`src/rtl/mouse_config_sequencer_if.sv`:
```
`default_nettype none
// ============================================================================
// Module      : mouse_config_sequencer_if
// Description : Byte-level link between the PS/2 mouse configuration
//               sequencer and the PS/2 transmitter/receiver pair.
//               master = sequencer side, slave = transceiver side.
//   SEND_BYTE       one-cycle transmit request (master -> slave)
//   BYTE_TO_SEND    byte to transmit, stable until BYTE_SENT (master -> slave)
//   BYTE_SENT       transmit completion pulse (slave -> master)
//   READ_ENABLE     receiver enable (master -> slave)
//   BYTE_READ       received byte (slave -> master)
//   BYTE_ERROR_CODE receiver error, nonzero = bad byte (slave -> master)
//   BYTE_READY      received byte valid pulse (slave -> master)
// Revision    : 1.0 - initial release
// ============================================================================
interface mouse_config_sequencer_if;
    logic       SEND_BYTE;
    logic [7:0] BYTE_TO_SEND;
    logic       BYTE_SENT;
    logic       READ_ENABLE;
    logic [7:0] BYTE_READ;
    logic [1:0] BYTE_ERROR_CODE;
    logic       BYTE_READY;

    modport master (
        output SEND_BYTE,
        output BYTE_TO_SEND,
        output READ_ENABLE,
        input  BYTE_SENT,
        input  BYTE_READ,
        input  BYTE_ERROR_CODE,
        input  BYTE_READY
    );

    modport slave (
        input  SEND_BYTE,
        input  BYTE_TO_SEND,
        input  READ_ENABLE,
        output BYTE_SENT,
        output BYTE_READ,
        output BYTE_ERROR_CODE,
        output BYTE_READY
    );
endinterface
`default_nettype wire

```
`src/rtl/mouse_config_sequencer.sv`:
```
`default_nettype none
// ============================================================================
// Module      : mouse_config_sequencer
// Description : Walks a PS/2 mouse through reset, the IntelliMouse scroll
//               unlock knock (F3 C8 / F3 64 / F3 50), ID read, sample rate,
//               resolution and stream enable. Every command must be ACKed
//               (FA); any bad byte, receiver error or timeout restarts the
//               whole sequence until MAX_RETRY attempts have failed.
// Ports       :
//   CLK        system clock, rising edge
//   RESET      synchronous active-high reset
//   START      one-cycle pulse, honoured in IDLE/DONE/FAIL only
//   bus        transmitter/receiver link (master modport)
//   CFG_DONE   level, configuration succeeded
//   CFG_FAIL   level, retries exhausted
//   DEVICE_ID  ID byte returned after the F2 command
//   SCROLL_EN  high when DEVICE_ID == 8'h03 (registered)
//   STEP       current step index 0-12
//   RETRY_CNT  failed attempts so far
// Revision    : 1.0 - initial release
// ============================================================================
module mouse_config_sequencer #(
    parameter int         TIMEOUT_CYCLES = 5000000,
    parameter int         MAX_RETRY      = 3,
    parameter logic [7:0] SAMPLE_RATE    = 8'd100,
    parameter logic [7:0] RESOLUTION     = 8'h02
) (
    input  logic                             CLK,
    input  logic                             RESET,
    input  logic                             START,
    mouse_config_sequencer_if.master         bus,
    output logic                             CFG_DONE,
    output logic                             CFG_FAIL,
    output logic [7:0]                       DEVICE_ID,
    output logic                             SCROLL_EN,
    output logic [3:0]                       STEP,
    output logic [1:0]                       RETRY_CNT
);

    localparam int c_TIMER_W = (TIMEOUT_CYCLES > 1) ? $clog2(TIMEOUT_CYCLES) : 1;
    localparam logic [c_TIMER_W-1:0] c_TIMEOUT_LAST = c_TIMER_W'(TIMEOUT_CYCLES - 1);

    localparam logic [7:0] c_ACK     = 8'hFA;
    localparam logic [7:0] c_BAT_OK  = 8'hAA;
    localparam logic [7:0] c_PID     = 8'h00;
    localparam logic [7:0] c_WHEELID = 8'h03;

    typedef enum logic [3:0] {
        IDLE      = 4'd0,
        SEND      = 4'd1,
        WAIT_SENT = 4'd2,
        WAIT_ACK  = 4'd3,
        WAIT_BAT  = 4'd4,
        WAIT_PID  = 4'd5,
        WAIT_ID   = 4'd6,
        DONE      = 4'd7,
        FAIL      = 4'd8
    } state_t;

    // Command byte for each step of the configuration sequence.
    function automatic logic [7:0] f_stepByte(input logic [3:0] s);
        case (s)
            4'd0:    f_stepByte = 8'hFF;
            4'd1:    f_stepByte = 8'hF3;
            4'd2:    f_stepByte = 8'hC8;
            4'd3:    f_stepByte = 8'hF3;
            4'd4:    f_stepByte = 8'h64;
            4'd5:    f_stepByte = 8'hF3;
            4'd6:    f_stepByte = 8'h50;
            4'd7:    f_stepByte = 8'hF2;
            4'd8:    f_stepByte = 8'hF3;
            4'd9:    f_stepByte = SAMPLE_RATE;
            4'd10:   f_stepByte = 8'hE8;
            4'd11:   f_stepByte = RESOLUTION;
            4'd12:   f_stepByte = 8'hF4;
            default: f_stepByte = 8'h00;
        endcase
    endfunction

    state_t               r_state;
    logic [3:0]           r_step;
    logic [1:0]           r_retry;
    logic                 r_sendByte;
    logic [7:0]           r_byteToSend;
    logic                 r_readEnable;
    logic [7:0]           r_deviceId;
    logic                 r_scrollEn;
    logic                 r_cfgDone;
    logic                 r_cfgFail;
    logic [c_TIMER_W-1:0] r_timer;

    logic       w_inRecv;
    logic       w_expectOk;
    logic       w_rxGood;
    logic       w_rxBad;
    logic       w_timeout;
    logic       w_failure;
    logic [2:0] w_retryInc;
    logic       w_retryExhausted;
    logic       w_startOk;
    logic       w_enterSend;
    logic [3:0] w_sendStep;

    always_comb begin
        w_inRecv = (r_state == WAIT_ACK) || (r_state == WAIT_BAT) ||
                   (r_state == WAIT_PID) || (r_state == WAIT_ID);

        case (r_state)
            WAIT_ACK: w_expectOk = (bus.BYTE_READ == c_ACK);
            WAIT_BAT: w_expectOk = (bus.BYTE_READ == c_BAT_OK);
            WAIT_PID: w_expectOk = (bus.BYTE_READ == c_PID);
            WAIT_ID:  w_expectOk = 1'b1;
            default:  w_expectOk = 1'b0;
        endcase

        w_rxGood = w_inRecv && bus.BYTE_READY && (bus.BYTE_ERROR_CODE == 2'b00) && w_expectOk;
        w_rxBad  = w_inRecv && bus.BYTE_READY && !((bus.BYTE_ERROR_CODE == 2'b00) && w_expectOk);

        // An arriving byte (or transmit completion) takes priority over a
        // timeout expiring on the same cycle.
        w_timeout = (r_timer == c_TIMEOUT_LAST) &&
                    (((r_state == WAIT_SENT) && !bus.BYTE_SENT) ||
                     (w_inRecv && !bus.BYTE_READY));

        w_failure        = w_rxBad || w_timeout;
        w_retryInc       = {1'b0, r_retry} + 3'd1;
        w_retryExhausted = (32'(w_retryInc) == MAX_RETRY);
        w_startOk        = START && ((r_state == IDLE) || (r_state == DONE) || (r_state == FAIL));

        // Every path that (re)issues a command funnels through here.
        w_enterSend = 1'b0;
        w_sendStep  = 4'd0;
        if (w_startOk) begin
            w_enterSend = 1'b1;
        end else if (w_failure && !w_retryExhausted) begin
            w_enterSend = 1'b1;
        end else if (w_rxGood) begin
            case (r_state)
                WAIT_ACK: begin
                    if ((r_step != 4'd0) && (r_step != 4'd7) && (r_step != 4'd12)) begin
                        w_enterSend = 1'b1;
                        w_sendStep  = r_step + 4'd1;
                    end
                end
                WAIT_PID: begin
                    w_enterSend = 1'b1;
                    w_sendStep  = 4'd1;
                end
                WAIT_ID: begin
                    w_enterSend = 1'b1;
                    w_sendStep  = 4'd8;
                end
                default: ;
            endcase
        end
    end

    always_ff @(posedge CLK) begin
        if (RESET) begin
            r_state      <= IDLE;
            r_step       <= 4'd0;
            r_retry      <= 2'd0;
            r_sendByte   <= 1'b0;
            r_byteToSend <= 8'h00;
            r_readEnable <= 1'b0;
            r_deviceId   <= 8'h00;
            r_scrollEn   <= 1'b0;
            r_cfgDone    <= 1'b0;
            r_cfgFail    <= 1'b0;
            r_timer      <= '0;
        end else begin
            r_sendByte <= 1'b0;
            r_scrollEn <= (r_deviceId == c_WHEELID);

            if ((r_state == WAIT_SENT) || w_inRecv) begin
                r_timer <= r_timer + c_TIMER_W'(1);
            end

            case (r_state)
                SEND: begin
                    r_state <= WAIT_SENT;
                    r_timer <= '0;
                end
                WAIT_SENT: begin
                    if (bus.BYTE_SENT) begin
                        r_state      <= WAIT_ACK;
                        r_timer      <= '0;
                        r_readEnable <= 1'b1;
                    end
                end
                WAIT_ACK: begin
                    if (w_rxGood) begin
                        if (r_step == 4'd0) begin
                            r_state <= WAIT_BAT;
                            r_timer <= '0;
                        end else if (r_step == 4'd7) begin
                            r_state <= WAIT_ID;
                            r_timer <= '0;
                        end else if (r_step == 4'd12) begin
                            r_state      <= DONE;
                            r_readEnable <= 1'b0;
                            r_cfgDone    <= 1'b1;
                        end
                    end
                end
                WAIT_BAT: begin
                    if (w_rxGood) begin
                        r_state <= WAIT_PID;
                        r_timer <= '0;
                    end
                end
                WAIT_ID: begin
                    if (w_rxGood) begin
                        r_deviceId <= bus.BYTE_READ;
                    end
                end
                default: ;
            endcase

            if (w_startOk) begin
                r_retry    <= 2'd0;
                r_deviceId <= 8'h00;
                r_cfgDone  <= 1'b0;
                r_cfgFail  <= 1'b0;
            end

            if (w_failure) begin
                r_retry <= w_retryInc[1:0];
                if (w_retryExhausted) begin
                    r_state      <= FAIL;
                    r_readEnable <= 1'b0;
                    r_cfgFail    <= 1'b1;
                end
            end

            if (w_enterSend) begin
                r_state      <= SEND;
                r_step       <= w_sendStep;
                r_sendByte   <= 1'b1;
                r_byteToSend <= f_stepByte(w_sendStep);
                r_readEnable <= 1'b0;
            end
        end
    end

    assign bus.SEND_BYTE    = r_sendByte;
    assign bus.BYTE_TO_SEND = r_byteToSend;
    assign bus.READ_ENABLE  = r_readEnable;
    assign CFG_DONE         = r_cfgDone;
    assign CFG_FAIL         = r_cfgFail;
    assign DEVICE_ID        = r_deviceId;
    assign SCROLL_EN        = r_scrollEn;
    assign STEP             = r_step;
    assign RETRY_CNT        = r_retry;

endmodule
`default_nettype wire

```
`src/flat_wrapper.sv`:
```
// flat-port wrapper written by rule: the top's interface ports become plain ports
module mouse_config_sequencer_flat 
#(
    parameter int         TIMEOUT_CYCLES = 5000000,
    parameter int         MAX_RETRY      = 3,
    parameter logic [7:0] SAMPLE_RATE    = 8'd100,
    parameter logic [7:0] RESOLUTION     = 8'h02
)
  (CLK, RESET, START, CFG_DONE, CFG_FAIL, DEVICE_ID, SCROLL_EN, STEP, RETRY_CNT, bus_SEND_BYTE, bus_BYTE_TO_SEND, bus_READ_ENABLE, bus_BYTE_SENT, bus_BYTE_READ, bus_BYTE_ERROR_CODE, bus_BYTE_READY);
  mouse_config_sequencer_if bus_i ();
  input  logic CLK;
  input  logic RESET;
  input  logic START;
  output logic CFG_DONE;
  output logic CFG_FAIL;
  output logic [7:0] DEVICE_ID;
  output logic SCROLL_EN;
  output logic [3:0] STEP;
  output logic [1:0] RETRY_CNT;
  output wire logic [$bits(bus_i.SEND_BYTE)-1:0] bus_SEND_BYTE;
  output wire logic [$bits(bus_i.BYTE_TO_SEND)-1:0] bus_BYTE_TO_SEND;
  output wire logic [$bits(bus_i.READ_ENABLE)-1:0] bus_READ_ENABLE;
  input wire logic [$bits(bus_i.BYTE_SENT)-1:0] bus_BYTE_SENT;
  input wire logic [$bits(bus_i.BYTE_READ)-1:0] bus_BYTE_READ;
  input wire logic [$bits(bus_i.BYTE_ERROR_CODE)-1:0] bus_BYTE_ERROR_CODE;
  input wire logic [$bits(bus_i.BYTE_READY)-1:0] bus_BYTE_READY;
  assign bus_SEND_BYTE = bus_i.SEND_BYTE;
  assign bus_BYTE_TO_SEND = bus_i.BYTE_TO_SEND;
  assign bus_READ_ENABLE = bus_i.READ_ENABLE;
  assign bus_i.BYTE_SENT = bus_BYTE_SENT;
  assign bus_i.BYTE_READ = bus_BYTE_READ;
  assign bus_i.BYTE_ERROR_CODE = bus_BYTE_ERROR_CODE;
  assign bus_i.BYTE_READY = bus_BYTE_READY;
  mouse_config_sequencer #(.TIMEOUT_CYCLES(TIMEOUT_CYCLES), .MAX_RETRY(MAX_RETRY), .SAMPLE_RATE(SAMPLE_RATE), .RESOLUTION(RESOLUTION)) u_core (.CLK(CLK), .RESET(RESET), .START(START), .bus(bus_i), .CFG_DONE(CFG_DONE), .CFG_FAIL(CFG_FAIL), .DEVICE_ID(DEVICE_ID), .SCROLL_EN(SCROLL_EN), .STEP(STEP), .RETRY_CNT(RETRY_CNT));
endmodule
```
`config.mk`:
```
export PLATFORM = asap7
export DESIGN_NAME = mouse_config_sequencer_flat
export DESIGN_NICKNAME = d
export VERILOG_FILES = /design/src/rtl/mouse_config_sequencer_if.sv /design/src/rtl/mouse_config_sequencer.sv /design/src/flat_wrapper.sv
export SDC_FILE = /design/constraint.sdc
export NUM_CORES = 1
export LEC_CHECK = 0
export BUFFER_PORTS_ARGS = -buffer_cell BUFx2_ASAP7_75t_R
export CELL_PAD_IN_SITES_DETAIL_PLACEMENT = 1
export CELL_PAD_IN_SITES_GLOBAL_PLACEMENT = 2
export CORE_MARGIN = 1
export CORE_UTILIZATION = 38
export CORNER = TC
export CTS_BUF_LIST = BUFx4_ASAP7_75t_R BUFx8_ASAP7_75t_R BUFx16f_ASAP7_75t_R
export DETAILED_ROUTE_END_ITERATION = 10
export HOLD_SLACK_MARGIN = 3.0
export PLACE_DENSITY = 0.8
export SLEW_MARGIN = 10
export SYNTH_ARGS = -nofsm -noshare
export SYNTH_HDL_FRONTEND = slang
export SYNTH_SLANG_ARGS = --single-unit
```
`constraint.sdc`:
```
# times in ps, capacitances in fF
create_clock -name CLK -period 620 [get_ports CLK]
set_input_delay 93 -clock CLK [delete_from_list [all_inputs] [get_ports CLK]]
set_output_delay 93 -clock CLK [all_outputs]
set_load 5 [all_outputs]
```
==> metrics.cfg, run 1 <==
[power_and_ir_drop]
vdd_drop_max_mv = 1.52
leakage_nw = 44.0
power.total_w = 0.000188
power.density_nw_per_um2 = 3890

[timing]
period_share_pct = 78.2
period_needed_ps = 485
clock_skew_ps = 3.97
fin_hold_ws_ps = 52.2
setup_violations = 0
worst_slack_ps = 135
slew_viol_final = 0
worstMarginPinSlew_ps = 142
hold_viol_final = 0
timing.setup.tns_ps = 0
fmax_ghz = 2.06
slew_headroom_pct = 55.7
rsz0062_at_grt = false

[placement]
pre_cts_slack_ps = 134
place_area_um2 = 47.6
gp_congestion = 0.553
dpl.hpwl_um = 645
io_buffers = 41

[detailed_routing]
wl_per_cell_um = 1.84
drc = 0
drt_wl_total_um = 849
routed_via_density = 6.75
drt-pass1-iter-count = 3
vias = 3110
drtIter0Drc = 77
drtAntennaViolNets = 0

[global_routing]
grt_pass1_wl_mm = 1.39
grt_overflow = 0
grt_max_degree = 23
grt_usage_pct = 6.51
grt_pass1_vias = 3057

[clocking]
clock-sinks = 54
clk_path_buf_depth = 2
clkLatencyLatePin_ps = 59
path_clk_slew_ps = 28
cts_made_buffers = 5
cts_setup_buffers = 0
cts_htree_levels = 2
cts_hold_buffers = 0
cts_resized = 0
cts_tree = built
root_buffer = BUFx4

[synth]
ys_warn_count = 1
postSynthAreaPerCell_um2 = 0.124
synth_top_area_share_pct = 36.1
yosys.area.top_type = DFFHQNx1
async_flop_share_pct = 0
synthesis.nets = 368
synth_cells = 353
ys_seq_area_share_pct = 36.1
yosys-top-cells-area = DFFHQNx1, NAND2x1, AND3x1
ys_types = 32
synth-main-ff-cell = DFFHQNx1
synth-seq-cells = 54
synth_area_um2 = 43.7

[worst_setup_path]
arrival_ps = 533
path_class = register to register
cp-end-kind = register
worst-path-max-fanout = 14
critPathLaunchType = register
required_ps = 668

[flow_run]
max_cap_viol_count = 0

[floorplan]
die_y_um = 12.7
initial_core_util_pct = 38.8
die_x_um = 12.7
fp.dieArea_um2 = 162
pin_count = 42
core_area_um2 = 113
fp-row-count = 39

[min_path]
min_path_type = register to register

[cells_and_area]
drive_gt1_share_pct = 30.3
design_area_um2 = 48.3
fin_nets = 398
antenna_cells = 0
n_fill_cell = 757
syn_to_final_growth_pct = 10.7

[outcome]
status = finished clean

per-layer routing:
layer / vias to the layer above / GRT usage (%) / wire length [um]
M5: 0 / 1.49 / 18
M6: 0 / 0 / 0
M3: 88 / 12.9 / 395
M2: 1712 / 15.0 / 389
M4: 25 / 2.44 / 46
M1: 1285 / - / -
M7: - / 0 / 0
area by class of cell:
cell class                 count  area, um^2  area share [%]
multi-input combinational    236        24.6            51.0
sequential                    54        15.7            32.6
timing repair buffer          41        2.99            6.19
tap                           78        2.27            4.71
inverter                      45        1.97            4.07
clock buffer                   7       0.714            1.48
power by group:
part | switching (W) | total, W | internal, W
combinational | 0.0000165 | 0.0000274 | 0.0000109
clock | 0.0000309 | 0.0000513 | 0.0000204
sequential | 0.00000245 | 0.000109 | 0.000107
total | 0.0000499 | 0.000188 | 0.000138
cell families (layout without fill, tap and decap cells):
kind of cell    count (synthesis)  count (layout)  synth area share, %
fa+ha+maj                       1               1                0.301
buf+inv                        63              93                 7.55
xor+xnor                       13              13                 4.77
compound gates                 70              70                 18.7
simple gates                  152             152                 32.7
flops                          54              54                 36.1
placed cells by master (no fill, tap or decap):
master	synthesis	layout
AO32x1	6	6
OA221x2	1	1
BUFx2	17	41
DFFHQNx1	54	54
OA31x2	1	1
NAND2x1	28	28
NOR2x1	17	17
MAJx2	1	1
AOI211x1	2	2
NAND3x1	4	4
XOR2x2	6	6
AND3x1	24	24
XNOR2x2	7	7
INVx1	45	45
AO22x1	6	6
AND5x1	4	4
AO221x1	2	2
OA21x2	10	10
AO21x1	15	15
AOI21x1	4	4
OR5x1	6	6
AND4x1	11	11
NOR3x1	1	1
AO222x2	1	1
OR4x1	10	10
OA211x2	11	11
OR2x2	14	14
AND2x2	16	16
OAI22x1	1	1
OR3x1	17	17
OAI21x1	10	10
BUFx4	0	7
critical path, cell delays in order, from the launching register on:
cell and delay, ps:
DFFHQNx1 101, OR3x1 36, NAND3x1 30, OR4x1 55
OR4x1 60, OR5x1 65, OR5x1 64, XOR2x2 40
AND2x2 19
state kept, by name, indices dropped and copies added, names as in the netlist, 2 cells and up:
name / cells
u_core.r_timer: 23
u_core.r_state: 4
u_core.STEP: 4
u_core.RETRY_CNT: 2
u_core.DEVICE_ID: 8
u_core.bus.BYTE_TO_SEND: 8
Yosys cell counts (all sizes together), types with 6 or more instances:
library cell,number
OR5,6
AND3,24
OR3,17
OA211,11
OA21,10
OAI21,10
XNOR2,7
OR2,14
AO32,6
NAND2,28
INV,45
OR4,10
XOR2,6
BUF,18
AO21,15
AND4,11
AND2,16
NOR2,17
AO22,6
DFFHQN,54
metrics by stage:
step           instances  util [%]
4_1_cts              461      42.9
5_1_grt              461      42.9
3_5_place_dp         454      42.3
6_report             461      42.9
2_1_floorplan        353         -
3_3_place_gp         454      42.3
path summary, 6_finish.rpt:
check	from	slack, ps	depth (start not counted)	to
max	u_core.r_state[2]	135	8	u_core.r_timer[21]
min	u_core.bus.BYTE_TO_SEND[5]	52	1	u_core.bus.BYTE_TO_SEND[5]
max reg2reg	u_core.r_state[2]	135	8	u_core.r_timer[21]
min reg2reg	u_core.bus.BYTE_TO_SEND[5]	52	1	u_core.bus.BYTE_TO_SEND[5]
No activity file was read; power rests on OpenSTA's default activity.
==> run 2, diff against run 1 <==
- ABC_AREA: unset -> 1
- PLACE_DENSITY: 0.8 -> 0.79
- clock period: 620 -> 460 ps (I/O delays scaled with it)
==> metrics.cfg, run 2 <==
[synth]
synth_cells = 431  ; was 353
synthTopCellsByCount = INVx1, DFFHQNx1, NOR2x1  ; was DFFHQNx1, INVx1, NAND2x1
synth-seq-cells = 54  ; unchanged
ys_types = 31  ; was 32
synthesis.nets = 446  ; was 368
yosys-top-cells-area = DFFHQNx1, NOR2x1, NAND2x1  ; was DFFHQNx1, NAND2x1, AND3x1
ys_warn_count = 1  ; unchanged
async_flop_share_pct = 0  ; unchanged
synth_most_common_cell = INVx1  ; was DFFHQNx1
synth-main-ff-cell = DFFHQNx1  ; unchanged
postSynthAreaPerCell_um2 = 0.119  ; was 0.124 um^2
ys_seq_area_share_pct = 30.6  ; was 36.1%
synth_top_area_share_pct = 30.6  ; was 36.1%
synth_area_um2 = 51.5  ; was 43.7 um^2
yosys.area.top_type = DFFHQNx1  ; unchanged

[detailed_routing]
drt_wl_total_um = 964  ; was 849 um
drt-pass1-iter-count = 2  ; was 3
drtIter0Drc = 51  ; was 77
wl_per_cell_um = 1.72  ; was 1.84 um
m4WireLength_um = 53  ; was 46 um
vias = 3406  ; was 3110
m2Wirelength_um = 453  ; was 389 um
routed_via_density = 6.09  ; was 6.75
drc = 0  ; unchanged
route.m3.wl_um = 428  ; was 395 um
drtAntennaViolNets = 0  ; unchanged

[worst_setup_path]
critPathTopFamily = simple AND/OR/NAND/NOR gates  ; unchanged
cpMostUsedCell = NOR2x2
critical-path-max-stage-delay_ps = 85  ; was 101 ps
cp-end-kind = register  ; unchanged
required_ps = 509  ; was 668 ps
worst-path-max-fanout = 12  ; was 14
rrSetupSlack_ps = 28  ; was 135 ps
slowest_stage = DFFHQNx1  ; unchanged
path_cells = NOR2x2 -> NAND2x2 -> NAND2x2 -> NOR2x2 -> INVx2 -> NAND2x2 -> NOR2x2 -> INVx2 -> NOR2x2 -> NAND2x1 -> OAI21x1 -> NOR2x2 -> OAI21x1 -> NOR2x2  ; was OR3x1 -> NAND3x1 -> OR4x1 -> OR4x1 -> OR5x1 -> OR5x1 -> XOR2x2 -> AND2x2
arrival_ps = 482  ; was 533 ps
critPathLaunchType = register  ; unchanged
crit_buf_inv = 2  ; was 0
path_class = register to register  ; unchanged

[timing]
fin_hold_ws_ps = 30.8  ; was 52.2 ps
worst_slack_ps = 27.7  ; was 135 ps
clock_skew_ps = 3.82  ; was 3.97 ps
worstMarginPinSlew_ps = 76.7  ; was 142 ps
fmax_ghz = 2.31  ; was 2.06 GHz
period_needed_ps = 432  ; was 485 ps
timing.setup.tns_ps = 0  ; unchanged
rsz0062_at_grt = false  ; unchanged
setup_violations = 0  ; unchanged
hold_viol_final = 0  ; unchanged
period_share_pct = 94.0  ; was 78.2%
slew_headroom_pct = 76.0  ; was 55.7%
slew_viol_final = 0  ; unchanged

[floorplan]
fp-row-count = 42  ; was 39
pin_count = 42  ; unchanged
core_area_um2 = 132  ; was 113 um^2
fp.dieArea_um2 = 186  ; was 162 um^2
initial_core_util_pct = 39.1  ; was 38.8%
die_y_um = 13.6  ; was 12.7 um
die_x_um = 13.6  ; was 12.7 um

[placement]
dpl.hpwl_um = 792  ; was 645 um
gp_congestion = 0.569  ; was 0.553
dp_cells = 552  ; was 454
io_buffers = 41  ; unchanged
pre_cts_slack_ps = 27.6  ; was 134 ps

[clocking]
cts_hold_buffers = 0  ; unchanged
clock-sinks = 54  ; unchanged
cts_tree = built  ; unchanged
cts_htree_levels = 2  ; unchanged
root_buffer = BUFx4  ; unchanged
clk_path_buf_depth = 2  ; unchanged
cts_resized = 0  ; unchanged
path_clk_slew_ps = 29  ; was 28 ps
cts_setup_buffers = 0  ; unchanged
clkLatencyLatePin_ps = 61  ; was 59 ps
cts_made_buffers = 5  ; unchanged

[global_routing]
grt_max_degree = 23  ; unchanged
grt_overflow = 0  ; unchanged
grt_pass1_vias = 3398  ; was 3057
grt_usage_pct = 6.82  ; was 6.51%
grt_pass1_wl_mm = 1.59  ; was 1.39 mm

[cells_and_area]
drive_gt1_share_pct = 27.2  ; was 30.3%
seqCellArea_um2 = 15.7  ; unchanged
top_register = u_core.r_timer  ; unchanged
syn_to_final_growth_pct = 10.8  ; was 10.7%
final_cell_mix = INVx1, NOR2x1, DFFHQNx1  ; was DFFHQNx1, INVx1, BUFx2
stdcell_count = 559  ; was 461
n_fill_cell = 899  ; was 757
fin_nets = 490  ; was 398
largest_reg_flops = 23  ; unchanged
antenna_cells = 0  ; unchanged
fin_util_pct = 43.3  ; was 42.9%
multi_input_area_um2 = 31.0  ; was 24.6 um^2
final_common_cell = INVx1  ; was DFFHQNx1

[power_and_ir_drop]
power.density_nw_per_um2 = 4680  ; was 3890 nW/um^2
leakage_nw = 51.7  ; was 44.0 nW
vdd_drop_max_mv = 1.72  ; was 1.52 mV

[min_path]
min_path_type = input port to register  ; was register to register

[flow_run]
max_cap_viol_count = 0  ; unchanged

[outcome]
status = finished clean  ; unchanged

[run 2: cell types whose count changed after synthesis, sizes merged, moves of 10 or more]
cell,change
OR2,-12
AOI21,+20
INV,+39
OR3,-13
NOR2,+54
BUF,-10
NAND2,+32
XOR2,+12
OAI21,+22
[run 2: where the power goes]
part | leakage, nW | switching, W | internal, W | total [W]
logic | 38.9 | 0.0000338 | 0.0000158 | 0.0000497
registers | 11.9 | 0.00000281 | 0.000144 | 0.000146
clock network | 0.836 | 0.0000431 | 0.0000276 | 0.0000707
total | 51.7 | 0.0000798 | 0.000187 | 0.000267
[run 2: cell type report]
| type | count | area share (%) |
|---|---|---|
| Sequential cell | 54 | 27.6 |
| Multi-Input combinational cell | 285 | 54.3 |
| Timing Repair Buffer | 45 | 5.95 |
| Clock buffer | 7 | 1.25 |
| Inverter | 84 | 6.57 |
| Tap cell | 84 | 4.29 |
[run 2: stage by stage]
stage	power [W]	area, um^2
finish	0.000267	57.1
global route	0.000276	57.1
CTS	0.000269	57.1
detailed placement	0.000203	56.4
global placement	0.000203	56.4
floorplan	0.000193	51.5
[run 2: per-layer routing]
metal  share of wire, %  GRT usage [%]
M4                  5.5           2.56
M3                   44           12.3
M5                  2.9           2.06
M6                    0              0
M2                   47           16.5
M7                    0              0
[run 2: worst paths after layout]
| kind | end | start | cells past startpoint |
|---|---|---|---|
| max | u_core.DEVICE_ID[6] | u_core.r_state[1] | 14 |
| min | u_core.STEP[2] | RESET | 2 |
| min reg2reg | u_core.bus.BYTE_TO_SEND[3] | u_core.bus.BYTE_TO_SEND[3] | 1 |
| max reg2reg | u_core.DEVICE_ID[6] | u_core.r_state[1] | 14 |
[run 2: logic make-up after synthesis]
kind of cell / count (synthesis) / share of synthesized area [%]
AO/OA/AOI/OAI: 81 / 18.0
XOR/XNOR: 18 / 5.61
flip-flops: 54 / 30.6
buffers and inverters: 92 / 9.20
AND/OR/NAND/NOR: 186 / 36.6
[run 2: worst register-to-register path, stage delays in order (launching register included)]
cell	delay, ps
DFFHQNx1	85
NOR2x2	31
NAND2x2	35
NAND2x2	17
NOR2x2	17
INVx2	12
NAND2x2	18
NOR2x2	19
INVx2	13
NOR2x2	28
NAND2x1	43
OAI21x1	28
NOR2x2	38
OAI21x1	26
NOR2x2	11
==> run 3, diff against run 2 <==
- CORE_UTILIZATION: 38 -> 30
- PLACE_DENSITY: 0.79 -> 0.65
==> metrics.cfg, run 3 (synthesis gave the netlist of run 2 again) <==
[outcome]
status = finished clean  ; unchanged

[detailed_routing]
vias = 3364  ; was 3406
drtAntennaViolNets = 0  ; unchanged
wl_per_cell_um = 1.80  ; was 1.72 um
drtIter0Drc = 35  ; was 51
drt_wl_total_mm = 1.03  ; was 964 um
drt-pass1-iter-count = 4  ; was 2
drc = 0  ; unchanged
routed_via_density = 5.90  ; was 6.09

[timing]
rsz0062_at_grt = false  ; unchanged
period_needed_ps = 434  ; was 432 ps
slew_viol_final = 0  ; unchanged
fmax_ghz = 2.31  ; about the same
setup_violations = 0  ; unchanged
slew_headroom_pct = 75.8  ; was 76.0%
worstMarginPinSlew_ps = 77.4  ; was 76.7 ps
fin_hold_ws_ps = 31.6  ; was 30.8 ps
hold_viol_final = 0  ; unchanged
timing.setup.tns_ps = 0  ; unchanged
clock_skew_ps = 4.08  ; was 3.82 ps
period_share_pct = 94.2  ; was 94.0%

[cells_and_area]
fin_nets = 490  ; unchanged
syn_to_final_growth_pct = 11.4  ; was 10.8%
fin_util_pct = 33.9  ; was 43.3%
drive_gt1_share_pct = 27.0  ; was 27.2%
final_common_cell = INVx1  ; unchanged
n_fill_cell = 996  ; was 899
largest_reg_flops = 23  ; unchanged
seqCellArea_um2 = 15.7  ; unchanged
top_register = u_core.r_timer  ; unchanged
multi_input_area_um2 = 31.0  ; unchanged
antenna_cells = 0  ; unchanged
final_cell_mix = INVx1, NOR2x1, DFFHQNx1  ; unchanged

[floorplan]
initial_core_util_pct = 30.4  ; was 39.1%
die_x_um = 15.1  ; was 13.6 um
die_y_um = 15.1  ; was 13.6 um
core_area_um2 = 169  ; was 132 um^2
fp-row-count = 48  ; was 42
fp.dieArea_um2 = 228  ; was 186 um^2
pin_count = 42  ; unchanged

[placement]
gp_congestion = 0.548  ; was 0.569
io_buffers = 41  ; unchanged
dpl.hpwl_um = 840  ; was 792 um

[global_routing]
grt_pass1_vias = 3405  ; was 3398
grt_max_degree = 23  ; unchanged
grt_usage_pct = 5.83  ; was 6.82%
m2_usage_pct = 14.2  ; was 16.5%
grt_pass1_wl_mm = 1.68  ; was 1.59 mm
grt-busiest-layer = M2  ; unchanged
m4_usage_pct = 1.68  ; was 2.56%
grt_overflow = 0  ; unchanged
grtUsagem3_pct = 10.8  ; was 12.3%

[clocking]
cts_made_buffers = 5  ; unchanged
path_clk_slew_ps = 29  ; about the same
clk_path_buf_depth = 2  ; unchanged
clkLatencyLatePin_ps = 60  ; was 61 ps
cts_setup_buffers = 0  ; unchanged
cts_htree_levels = 2  ; unchanged
root_buffer = BUFx4  ; unchanged
cts_hold_buffers = 0  ; unchanged
clock-sinks = 54  ; unchanged
cts_tree = built  ; unchanged
cts_resized = 0  ; unchanged

[worst_setup_path]
path_class = register to register  ; unchanged
worst-path-max-fanout = 12  ; unchanged
rrSetupSlack_ps = 26  ; was 28 ps
required_ps = 509  ; about the same
arrival_ps = 483  ; was 482 ps
critPathLaunchType = register  ; unchanged
cp-end-kind = register  ; unchanged

[power_and_ir_drop]
vdd_drop_max_mv = 1.34  ; was 1.72 mV
leakage_nw = 51.7  ; unchanged
power.density_nw_per_um2 = 4640  ; was 4680 nW/um^2

[min_path]
min_path_type = input port to register  ; unchanged

[flow_run]
max_cap_viol_count = 0  ; unchanged

==> run 3: cell count changes in the layout (fill, tap and decap cells not counted), sizes merged <==
cell	before	now
BUF	52	51
==> run 3: metal layers <==
metal / part of all wire, % / routed length, um / vias to the layer above
M1: - / - / 1421
M2: 48 / 488 / 1826
M3: 45 / 467 / 93
M4: 4.4 / 45 / 24
M5: 2.4 / 25 / 0
M6: 0 / 0 / 0
M7: 0 / 0 / -
==> run 3: worst max-delay path, cell delays in order, from the launching register on <==
cell	delay, ps
DFFHQNx1	85
NOR2x2	31
NAND2x2	34
NAND2x2	17
NOR2x2	17
INVx2	12
NAND2x2	17
NOR2x2	18
INVx2	13
NOR2x2	27
NAND2x1	41
OAI21x1	28
NOR2x2	39
OAI21x1	23
NOR2x2	11
==> run 3: where the power goes <==
group / internal (W) / switching (W)
combinational: 0.0000158 / 0.0000340
sequential: 0.000144 / 0.00000282
clock: 0.0000272 / 0.0000429
==> run 3: final cells by class <==
type | count | share of cell area (%)
repair buffers | 45 | 5.92
clock buffers | 6 | 1.19
inverters | 84 | 6.53
multi-input cells | 285 | 54.0
flip-flops and latches | 54 | 27.4
well taps | 96 | 4.88
==> run 3: final timing paths <==
| kind | cells past startpoint | to | startpoint |
|---|---|---|---|
| setup / recovery | 14 | u_core.DEVICE_ID[6] | u_core.r_state[1] |
| hold / removal | 3 | u_core.DEVICE_ID[0] | bus_BYTE_READ[0] |
| setup reg to reg | 14 | u_core.DEVICE_ID[6] | u_core.r_state[1] |
| hold reg to reg | 1 | u_core.bus.BYTE_TO_SEND[3] | u_core.bus.BYTE_TO_SEND[3] |
==> run 3: metrics by stage <==
stage / setup slack, ps / total power, W / instance area (um^2) / cells
floorplan: 71.0 / 0.000193 / 51.5 / 431
global placement: 34.9 / 0.000203 / 56.7 / 564
detailed placement: 26.1 / 0.000203 / 56.7 / 564
CTS: 27.0 / 0.000271 / 57.4 / 570
global route: 3.63 / 0.000277 / 57.4 / 570
finish: 26.5 / 0.000266 / 57.4 / 570
